<file path="config.mk">
export PLATFORM = asap7
export DESIGN_NAME = dmem_arbiter
export DESIGN_NICKNAME = d
export VERILOG_FILES = /design/src/rtl/dmem_arbiter.sv
export SDC_FILE = /design/constraint.sdc
export NUM_CORES = 1
export LEC_CHECK = 0
export ABC_AREA = 1
export BUFFER_PORTS_ARGS = -buffer_cell BUFx2_ASAP7_75t_R
export CAP_MARGIN = 20
export CORE_MARGIN = 1
export CORE_UTILIZATION = 40
export CORNER = TC
export CTS_CLUSTER_DIAMETER = 15
export DETAILED_ROUTE_END_ITERATION = 8
export GPL_ROUTABILITY_DRIVEN = 1
export PLACE_DENSITY = 0.67
export SLEW_MARGIN = 20
export SYNTH_ARGS = -nofsm -noshare
export SYNTH_HDL_FRONTEND = slang
export SYNTH_SLANG_ARGS = --single-unit
</file>
<file path="constraint.sdc">
# times in ps, capacitances in fF
create_clock -name clk -period 721 [get_ports clk]
set_input_delay 144.2 -clock clk [delete_from_list [all_inputs] [get_ports clk]]
set_output_delay 144.2 -clock clk [all_outputs]
set_load 2 [all_outputs]
</file>
<file path="src/rtl/dmem_arbiter.sv">
// Two-port arbiter for the single-port data memory: CPU first, DMA after MAX_WAIT denials.
// Ports: cpu_*/dma_* request/response, mem_* to memory, dma_starved status.
module dmem_arbiter #(
  parameter int unsigned MAX_WAIT    = 4,
  parameter int unsigned DEPTH_WORDS = 1024
) (
  input  logic        clk,
  input  logic        rst_n,
  input  logic        cpu_valid,
  input  logic        cpu_we,
  input  logic [31:0] cpu_addr,
  input  logic [31:0] cpu_wdata,
  output logic        cpu_ready,
  output logic        cpu_rvalid,
  output logic [31:0] cpu_rdata,
  output logic        cpu_err,
  input  logic        dma_valid,
  input  logic        dma_we,
  input  logic [31:0] dma_addr,
  input  logic [31:0] dma_wdata,
  output logic        dma_ready,
  output logic        dma_rvalid,
  output logic [31:0] dma_rdata,
  output logic        dma_err,
  output logic        mem_read,
  output logic        mem_write,
  output logic [31:0] mem_addr,
  output logic [31:0] mem_wdata,
  input  logic [31:0] mem_rdata,
  output logic        dma_starved
);

  localparam logic [3:0]  MAX_W   = 4'(MAX_WAIT);
  localparam logic [29:0] DEPTH_W = 30'(DEPTH_WORDS);

  typedef enum logic {
    S_IDLE,
    S_ACCESS
  } state_t;

  typedef enum logic {
    OWN_CPU,
    OWN_DMA
  } owner_t;

  typedef struct packed {
    logic [31:0] addr;
    logic [31:0] wdata;
    logic        we;
    owner_t      owner;
    logic        err;
  } cmd_t;

  state_t     state_q, state_d;
  cmd_t       cmd_q, cmd_d;
  logic [3:0] wait_q, wait_d;
  logic       starved;
  logic       cpu_acc, dma_acc;
  logic       busy, mem_go;
  logic [31:0] rsp_data;

  function automatic logic out_of_range(input logic [31:0] a);
    return a[31:2] >= DEPTH_W;
  endfunction

  assign starved     = (wait_q == MAX_W);
  assign dma_starved = starved;

  // Grant: disjoint cases so exactly one arm can match.
  always_comb begin
    cpu_ready = 1'b0;
    dma_ready = 1'b0;
    unique case (1'b1)
      (cpu_valid & dma_valid): begin
        if (starved) dma_ready = 1'b1;
        else         cpu_ready = 1'b1;
      end
      (cpu_valid & !dma_valid): cpu_ready = 1'b1;
      (!cpu_valid & dma_valid): dma_ready = 1'b1;
      default: ;
    endcase
  end

  assign cpu_acc = cpu_valid & cpu_ready;
  assign dma_acc = dma_valid & dma_ready;

  always_comb begin
    wait_d = wait_q;
    unique case (1'b1)
      dma_acc:                             wait_d = '0;
      (dma_valid & !dma_ready & !starved): wait_d = wait_q + 4'd1;
      default: ;
    endcase
  end

  // Command latch: an access cycle follows every acceptance,
  // so back-to-back acceptance keeps the state in S_ACCESS.
  always_comb begin
    cmd_d   = cmd_q;
    state_d = S_IDLE;
    unique case (1'b1)
      cpu_acc: begin
        cmd_d.addr  = cpu_addr;
        cmd_d.wdata = cpu_wdata;
        cmd_d.we    = cpu_we;
        cmd_d.owner = OWN_CPU;
        cmd_d.err   = out_of_range(cpu_addr);
        state_d     = S_ACCESS;
      end
      dma_acc: begin
        cmd_d.addr  = dma_addr;
        cmd_d.wdata = dma_wdata;
        cmd_d.we    = dma_we;
        cmd_d.owner = OWN_DMA;
        cmd_d.err   = out_of_range(dma_addr);
        state_d     = S_ACCESS;
      end
      default: ;
    endcase
  end

  always_ff @(posedge clk or negedge rst_n) begin
    if (!rst_n) begin
      state_q <= S_IDLE;
      cmd_q   <= '0;
      wait_q  <= '0;
    end else begin
      state_q <= state_d;
      cmd_q   <= cmd_d;
      wait_q  <= wait_d;
    end
  end

  assign busy   = (state_q == S_ACCESS);
  assign mem_go = busy & !cmd_q.err;

  // Out-of-range commands never drive the memory.
  assign mem_read  = mem_go & !cmd_q.we;
  assign mem_write = mem_go & cmd_q.we;
  assign mem_addr  = mem_go ? cmd_q.addr : '0;
  assign mem_wdata = mem_go ? cmd_q.wdata : '0;

  assign rsp_data = mem_read ? mem_rdata : '0;

  // Response: only the owner's side updates; the other holds rdata.
  always_ff @(posedge clk or negedge rst_n) begin
    if (!rst_n) begin
      cpu_rvalid <= 1'b0;
      cpu_rdata  <= '0;
      cpu_err    <= 1'b0;
      dma_rvalid <= 1'b0;
      dma_rdata  <= '0;
      dma_err    <= 1'b0;
    end else begin
      cpu_rvalid <= busy & (cmd_q.owner == OWN_CPU);
      dma_rvalid <= busy & (cmd_q.owner == OWN_DMA);
      if (busy & (cmd_q.owner == OWN_CPU)) begin
        cpu_rdata <= rsp_data;
        cpu_err   <= cmd_q.err;
      end
      if (busy & (cmd_q.owner == OWN_DMA)) begin
        dma_rdata <= rsp_data;
        dma_err   <= cmd_q.err;
      end
    end
  end

endmodule
</file>
==> Word-level counts from Yosys, hierarchy flattened <==
Index checks and enable logic that the tools add are counted.
{ "word_totals": {"reg_bits": 140, "input_bits": 166, "out_inout_bits": 137} }
{ "op_classes": {"add_sub_neg": 1, "order_cmp": 2, "n_eq_ne": 1, "mux": 10, "bitwise_logic": 13, "n_reduce_logical": 9} }
{ "op_table": {"columns": ["op", "n"], "rows": [
  ["$pmux 67 s2", 1],
  ["$mux 32", 3],
  ["$ge 30x11->1 const B", 2],
  ["$and 1x1->1", 12],
  ["$pmux 4 s2", 1],
  ["$logic_not 1->1", 6],
  ["$add 4x1->4 const B", 1],
  ["$eq 4x3->1 const B", 1],
  ["$pmux 1 s2", 2],
  ["$reduce_bool 2->1", 2],
  ["$mux 1", 3],
  ["$reduce_or 2->1", 1],
  ["$not 1->1", 1]
]} }

==> Depth between registers and ports, before layout <==
Gate-level depths: netlist of run 1.
{ "logic_depth": {"depth_word": 7, "ltp_mapped": 8, "mapped_depth_nobuf": 6} }

==> Worst setup path before layout of run 1 <==
OpenSTA, ideal clock, no wires.
{ "synth_timing": {"path_type": "input port to output port", "from": "input port cpu_valid", "to": "output port dma_ready", "arrival_ps": 254.2, "t_required_ps": 576.8, "slack_ps": 322.6, "path_stages": 5, "n_path_buf": 2, "path_cell_list": "INVx1 -> AO21x1 -> AND2x4 -> BUFx6f -> BUFx6f"} }
{ "synth_via": {"elab_chain_len": 3, "word_cells_on_any_way": 4, "cone_classes": "1 x mux; 2 x bitwise; 1 x reduce/logical"} }
{ "synth_lines": {"columns": ["item", "line", "rtl"], "rows": [
  ["start, declared", "9", "input logic cpu_valid,"],
  ["$logic_not 1->1", "79", "(!cpu_valid & dma_valid): dma_ready = 1'b1;"],
  ["$and 1x1->1", "79", null],
  ["$pmux 1 s2 (*)", "73", "unique case (1'b1)"],
  ["end, declared", "21", "output logic dma_ready,"]
]} }
Mark *: on every way between the ends. The rest lies on a longest branch, timed or not.

==> Worst setup path in the final report of run 1 <==
{ "layout_timing": {"from": "register cmd_q[0] (netlist bit)", "to": "output port mem_read"} }
{ "layout_via": {"elab_chain_len": 3} }
{ "layout_lines": {"columns": ["item", "line", "rtl"], "rows": [
  ["start, declared", "55", "cmd_t cmd_q, cmd_d;"],
  ["start signal, assigned", "129", "cmd_q <= cmd_d;"],
  ["$logic_not 1->1", "135", "assign mem_go = busy & !cmd_q.err;"],
  ["$and 1x1->1", "135", null],
  ["$and 1x1->1", "138", "assign mem_read = mem_go & !cmd_q.we;"],
  ["end, declared", "25", "output logic mem_read,"]
]} }
Every way passes these cells.

==> reports/metrics.cfg, run 1 <==
[critical_path]
endpoint_kind = output pin
r2r_end = dma_rdata[26]$_DFFE_PN0P_
r2r-start = cmd_q[0]$_DFFE_PN0P_
reg2reg_slack_ps = 289
path_max_fanout = 56
crit_arrival_ps = 361
critPathRequiredTime_ps = 577
r2r_cells = 5
worst-setup-path-type = register to output pin
cp-start-kind = register

[synth]
netlist_area_um2 = 108.1
yosysSeqAreaShare_pct = 49.11
synth_warnings = 1
syn_inst = 797
synth_area_leaders = DFFASRHQNx1 49%, NAND2x1 11%, AND3x1 11%, AOI22x1 8.8%, INVx1 6.1%
synth.top_cells.by_count = 151 x INVx1, 140 x DFFASRHQNx1, 138 x NAND2x1
yosys.area.top_type_share_pct = 49.11
avgSynthCellArea_um2 = 0.1356
yosysMostFrequentCell = INVx1
synth_area_leader_cell = DFFASRHQNx1
synth.ff_latch_count = 140
ys_types = 20
synthArstFlopShare_pct = 100.0
synth-main-ff-cell = DFFASRHQNx1

[sta]
max_freq_mhz = 1980
skew_ps = 5.452
hold_slack_ps = 51.97
slew_headroom_pct = 33.88
rsz0062_at_grt = false
period_needed_ps = 505.1
worstMarginPinSlew_ps = 211.6
maxSlewViolCount = 0
fin_crit_sh_pct = 70.06
setup_viol = 0
setup_ws_ps = 215.9
fin_tns_setup_ps = 0
final_hold_viol_count = 0

[place]
pre_cts_ws_ps = 280.4
dp.cells = 1314
gp_congestion = 0.5576
dp.final_hpwl_um = 2028
portBuffers = 302

[routing]
drt_iter0_drc = 162
wl_m2_um = 1006
post_drt_wl_per_cell_um = 2.104
via_count = 8743
wl_m3_um = 1215
route.m4.wl_um = 412
vias_per_cell = 6.467
postRouteAntennaNets = 0
drtPass1Iterations = 4
drc = 0
drt_wl_total_um = 2844

[final_layout]
final_nets = 1385
fill_cells = 1541
antennaDiodeCount = 0
layout.cells.non_filler = 1352
drive_gt1_share_pct = 29.30
area_growth_pct = 31.81

[global_route]
m2_usage_pct = 21.78
grt_usage_pct = 9.893
overflow = 0
grt_pass1_vias = 8069
grt_pass1_wl_um = 4302
busiest_layer = M2
m4_usage_pct = 5.874
grt_max_degree = 77
grt_use_m3_pct = 17.15

[pwr]
powerDensity_mw_per_mm2 = 4478
vdd_drop_max_v = 0.001649
p_comb_share_pct = 31.5
clkPwrFrac_pct = 33.5
totalPowerFinal_uw = 637.9
p_leak_nw = 101.5
p_sw_share_pct = 36.83
power.internal_uw = 402.9
seqPwrFrac_pct = 35.0
switchingPower_uw = 234.9

[floorplanning]
die_y_um = 18.44
io_pins = 303
dieArea_um2 = 339.9
fp.dieW_um = 18.44
initial_core_util_pct = 40.77
core_area_um2 = 265.1
rows = 60

[clock_network]
cts_tree = built
cts_htree_levels = 4
cts.sinks = 140
cts_resized = 0
root_buffer = BUFx4
postCtsSetupRepairBufs = 0
cts_buffer_depth = 2
clkTransAtPathRegs_ps = 18
clock_latency_ps = 84
cts_inserted_buffers = 17
cts_hold_buf = 0

[worst_hold_path]
hp-class = primary input to asynchronous set/reset pin

[job]
cap_violations = 0

[run_status]
status = complete, no violations

layout make-up:
cell class	instances	area (um2)	area share (%)
flip-flops and latches	140	53.07	37.26
multi-input cells	451	43.67	30.65
repair buffers	318	24.67	17.32
inverters	151	6.619	4.647
tie cells	140	6.124	4.299
clock buffers	20	3.689	2.590
well taps	120	3.499	2.456
clock inverters	12	1.108	0.7779
stage by stage:
step | utilization, % | area, um2
floorplan | - | 114.1
global placement | 51.31 | 136.0
detailed placement | 51.31 | 136.0
CTS | 53.12 | 140.8
global route | 53.74 | 142.4
finish | 53.74 | 142.4
state kept, by name, summed over array words and instances, names as in the netlist:
name,flops
busy,1
cmd_q,67
cpu_err,1
cpu_rdata,32
cpu_rvalid,1
dma_err,1
dma_rdata,32
dma_rvalid,1
wait_q,4
critical path, stage by stage (launching register included):
cell and delay [ps]:
DFFASRHQNx1 95, BUFx3 71, AND3x1 49, BUFx2 26
power groups by stage:
stage | clock, mW | sequential, mW | combinational [mW]
2_1_floorplan | 0 | 0.225 | 0.140
3_3_place_gp | 0 | 0.227 | 0.196
3_5_place_dp | 0 | 0.227 | 0.198
4_1_cts | 0.216 | 0.224 | 0.198
5_1_grt | 0.223 | 0.225 | 0.212
6_report | 0.214 | 0.223 | 0.201
metal layers:
metal  vias to the layer above  share of wire, %
M1                        3244                 -
M2                        4653                35
M3                         683                43
M4                         163                14
M5                           0               7.4
M6                           0                 0
M7                           -                 0
kinds of logic after synthesis:
kind of cell | after synthesis | share of synthesized area (%)
AND/OR/NAND/NOR | 311 | 25.42
buffers and inverters | 205 | 10.44
AO/OA/AOI/OAI | 140 | 14.99
flip-flops | 140 | 49.11
other | 1 | 0.04047
worst max-delay path by stage:
stage,start,endpoint,slack [ps],cells after the start
after global routing,cmd_q[0]$_DFFE_PN0P_,mem_read,200,3
after floorplan,cpu_valid,dma_ready,323,5
final,cmd_q[0]$_DFFE_PN0P_,mem_read,216,3
after detailed placement,cpu_valid,wait_q[2]$_DFFE_PN0P_,280,7
after global placement,cpu_valid,dma_ready,283,5
after CTS,busy$_DFF_PN0_,mem_read,210,3
cell usage in the layout (no fill, tap or decap), types with 2 or more instances in the layout:
cell,count
AND2x2,5
AND2x4,2
AND3x1,136
AO21x1,69
AOI21x1,2
AOI22x1,65
BUFx10,16
BUFx16f,2
BUFx2,303
BUFx3,8
BUFx4,2
BUFx6f,4
DFFASRHQNx1,140
INVx1,150
INVx3,3
INVx4,4
INVx5,3
INVx6,2
NAND2x1,138
NAND3x1,2
NOR2x1,25
OAI21x1,3
OR2x2,2
TIEHIx1,140
(Power assumes the default switching activity.)
==> run 2: changes to the inputs <==
clock period = 470 ps   (was 721 ps; I/O delays follow)
==> run 2 against run 1 <==
Critical path depth is 1 higher. Register-to-register slack worse by 160 ps. Die area stayed put. Routed wire length is 2.1% lower. Cell count is 0.15% higher. First-iteration DRC count is 8.0% higher. Critical endpoint is now mem_addr[3]. Power is 55% higher. Sequential power is 53% higher. Sequential cell count stayed put. Utilization hardly changed. Largest cell class unchanged. Combinational power is 53% higher.
==> reports/metrics.cfg, run 2 (synthesis gave the netlist of run 1 again) <==
[critical_path]
worst-setup-path-type = register to output pin
path_max_fanout = 53
critPathRequiredTime_ps = 376
cp-start-kind = register
r2r_cells = 5
crit_arrival_ps = 364
r2r-start = busy$_DFF_PN0_
startpoint = busy$_DFF_PN0_
endpoint_kind = output pin
reg2reg_slack_ps = 133
r2r_end = dma_rdata[21]$_DFFE_PN0P_

[pwr]
vdd_drop_max_v = 0.002803
p_leak_nw = 101.1
powerDensity_mw_per_mm2 = 6930
totalPowerFinal_uw = 988.0

[routing]
drtPass1Iterations = 3
drt_wl_total_um = 2785
drt_iter0_drc = 175
vias_per_cell = 6.391
drc = 0
route.m4.wl_um = 362
wl_m2_um = 1016
via_count = 8654
wl_m3_um = 1203
postRouteAntennaNets = 0
top_layer_used = M5
post_drt_wl_per_cell_um = 2.057

[clock_network]
cts_buffer_depth = 2
cts_htree_levels = 4
cts.sinks = 140
clock_latency_ps = 84
clkTransAtPathRegs_ps = 18
cts_hold_buf = 0
cts_inserted_buffers = 17
cts_tree = built
cts_resized = 0
postCtsSetupRepairBufs = 0
root_buffer = BUFx4

[final_layout]
multi_input_area_um2 = 43.67
fill_cells = 1426
largest_reg_flops = 67
fin_area_um2 = 142.6
final_nets = 1387
antennaDiodeCount = 0
mostFrequentLayoutCell = BUFx2
layout.cells.non_filler = 1354
biggestRegsByFlops = cmd_q (67), cpu_rdata (32), dma_rdata (32)
layout.area.seq_um2 = 53.07
top_register = cmd_q
drive_gt1_share_pct = 29.42
area_growth_pct = 31.93
final_cell_mix = 302 x BUFx2, 150 x INVx1, 140 x DFFASRHQNx1, 140 x TIEHIx1, 138 x NAND2x1

[sta]
period_needed_ps = 457.5
fin_tns_setup_ps = 0
slew_headroom_pct = 41.45
fin_crit_sh_pct = 97.35
hold_slack_ps = 10.21
maxSlewViolCount = 0
setup_viol = 0
skew_ps = 4.604
final_hold_viol_count = 0
worstMarginPinSlew_ps = 187.4
max_freq_mhz = 2186
rsz0062_at_grt = false

[run_status]
status = complete, no violations

[place]
portBuffers = 302
dp.final_hpwl_um = 2070
dp.cells = 1319
place_area_um2 = 136.6
gp_congestion = 0.5735

[floorplanning]
io_pins = 303
die_y_um = 18.44
initial_core_util_pct = 40.77
rows = 60
dieArea_um2 = 339.9
core_area_um2 = 265.1
fp.dieW_um = 18.44

[global_route]
grt_pass1_vias = 7954
grt_max_degree = 76
grt_pass1_wl_um = 4267
overflow = 0
grt_usage_pct = 9.770

[worst_hold_path]
hp-class = primary input to asynchronous set/reset pin

[job]
cap_violations = 0

-- run 2: metrics by stage --
step	setup slack (ps)	utilization [%]
after global routing	2.513	53.79
after CTS	30.86	53.51
after floorplan	171.6	-
after global placement	119.7	51.55
final	12.45	53.79
after detailed placement	115.1	51.55
-- run 2: area by class of cell --
cell class,count,area share [%]
clock inverter,11,0.8590
multi-input combinational,451,30.63
inverter,151,4.643
clock buffer,21,2.802
tie,140,4.295
tap,120,2.454
sequential,140,37.22
timing repair buffer,320,17.10
-- run 2: worst max path at each step --
stage / depth (start not counted) / slack (ps) / to
final: 4 / 12 / mem_addr[3]
after global routing: 4 / 3 / mem_addr[9]
after CTS: 4 / 31 / mem_wdata[18]
after detailed placement: 4 / 115 / mem_addr[4]
after global placement: 4 / 120 / mem_wdata[30]
after floorplan: 5 / 172 / dma_ready
-- run 2: routing by layer --
| metal | up-vias | GRT usage [%] |
|---|---|---|
| M1 | 3248 | - |
| M3 | 619 | 16.96 |
| M5 | 0 | 4.759 |
| M4 | 164 | 5.133 |
| M7 | - | 0 |
| M6 | 0 | 0 |
| M2 | 4623 | 22.09 |
-- run 2: critical path, stage by stage (launching register included) --
cell and delay [ps]:
DFFASRHQNx1 72, INVx2 37, BUFx3 56, AND3x1 49
BUFx2 23
-- run 2: report_power, final --
| part | total [mW] | switching [mW] | leakage [nW] | internal [mW] |
|---|---|---|---|---|
| clock | 0.339 | 0.154 | 7.10 | 0.186 |
| combinational | 0.307 | 0.186 | 71.5 | 0.121 |
| sequential | 0.341 | 0.0193 | 22.6 | 0.322 |
| total | 0.988 | 0.359 | 101 | 0.629 |
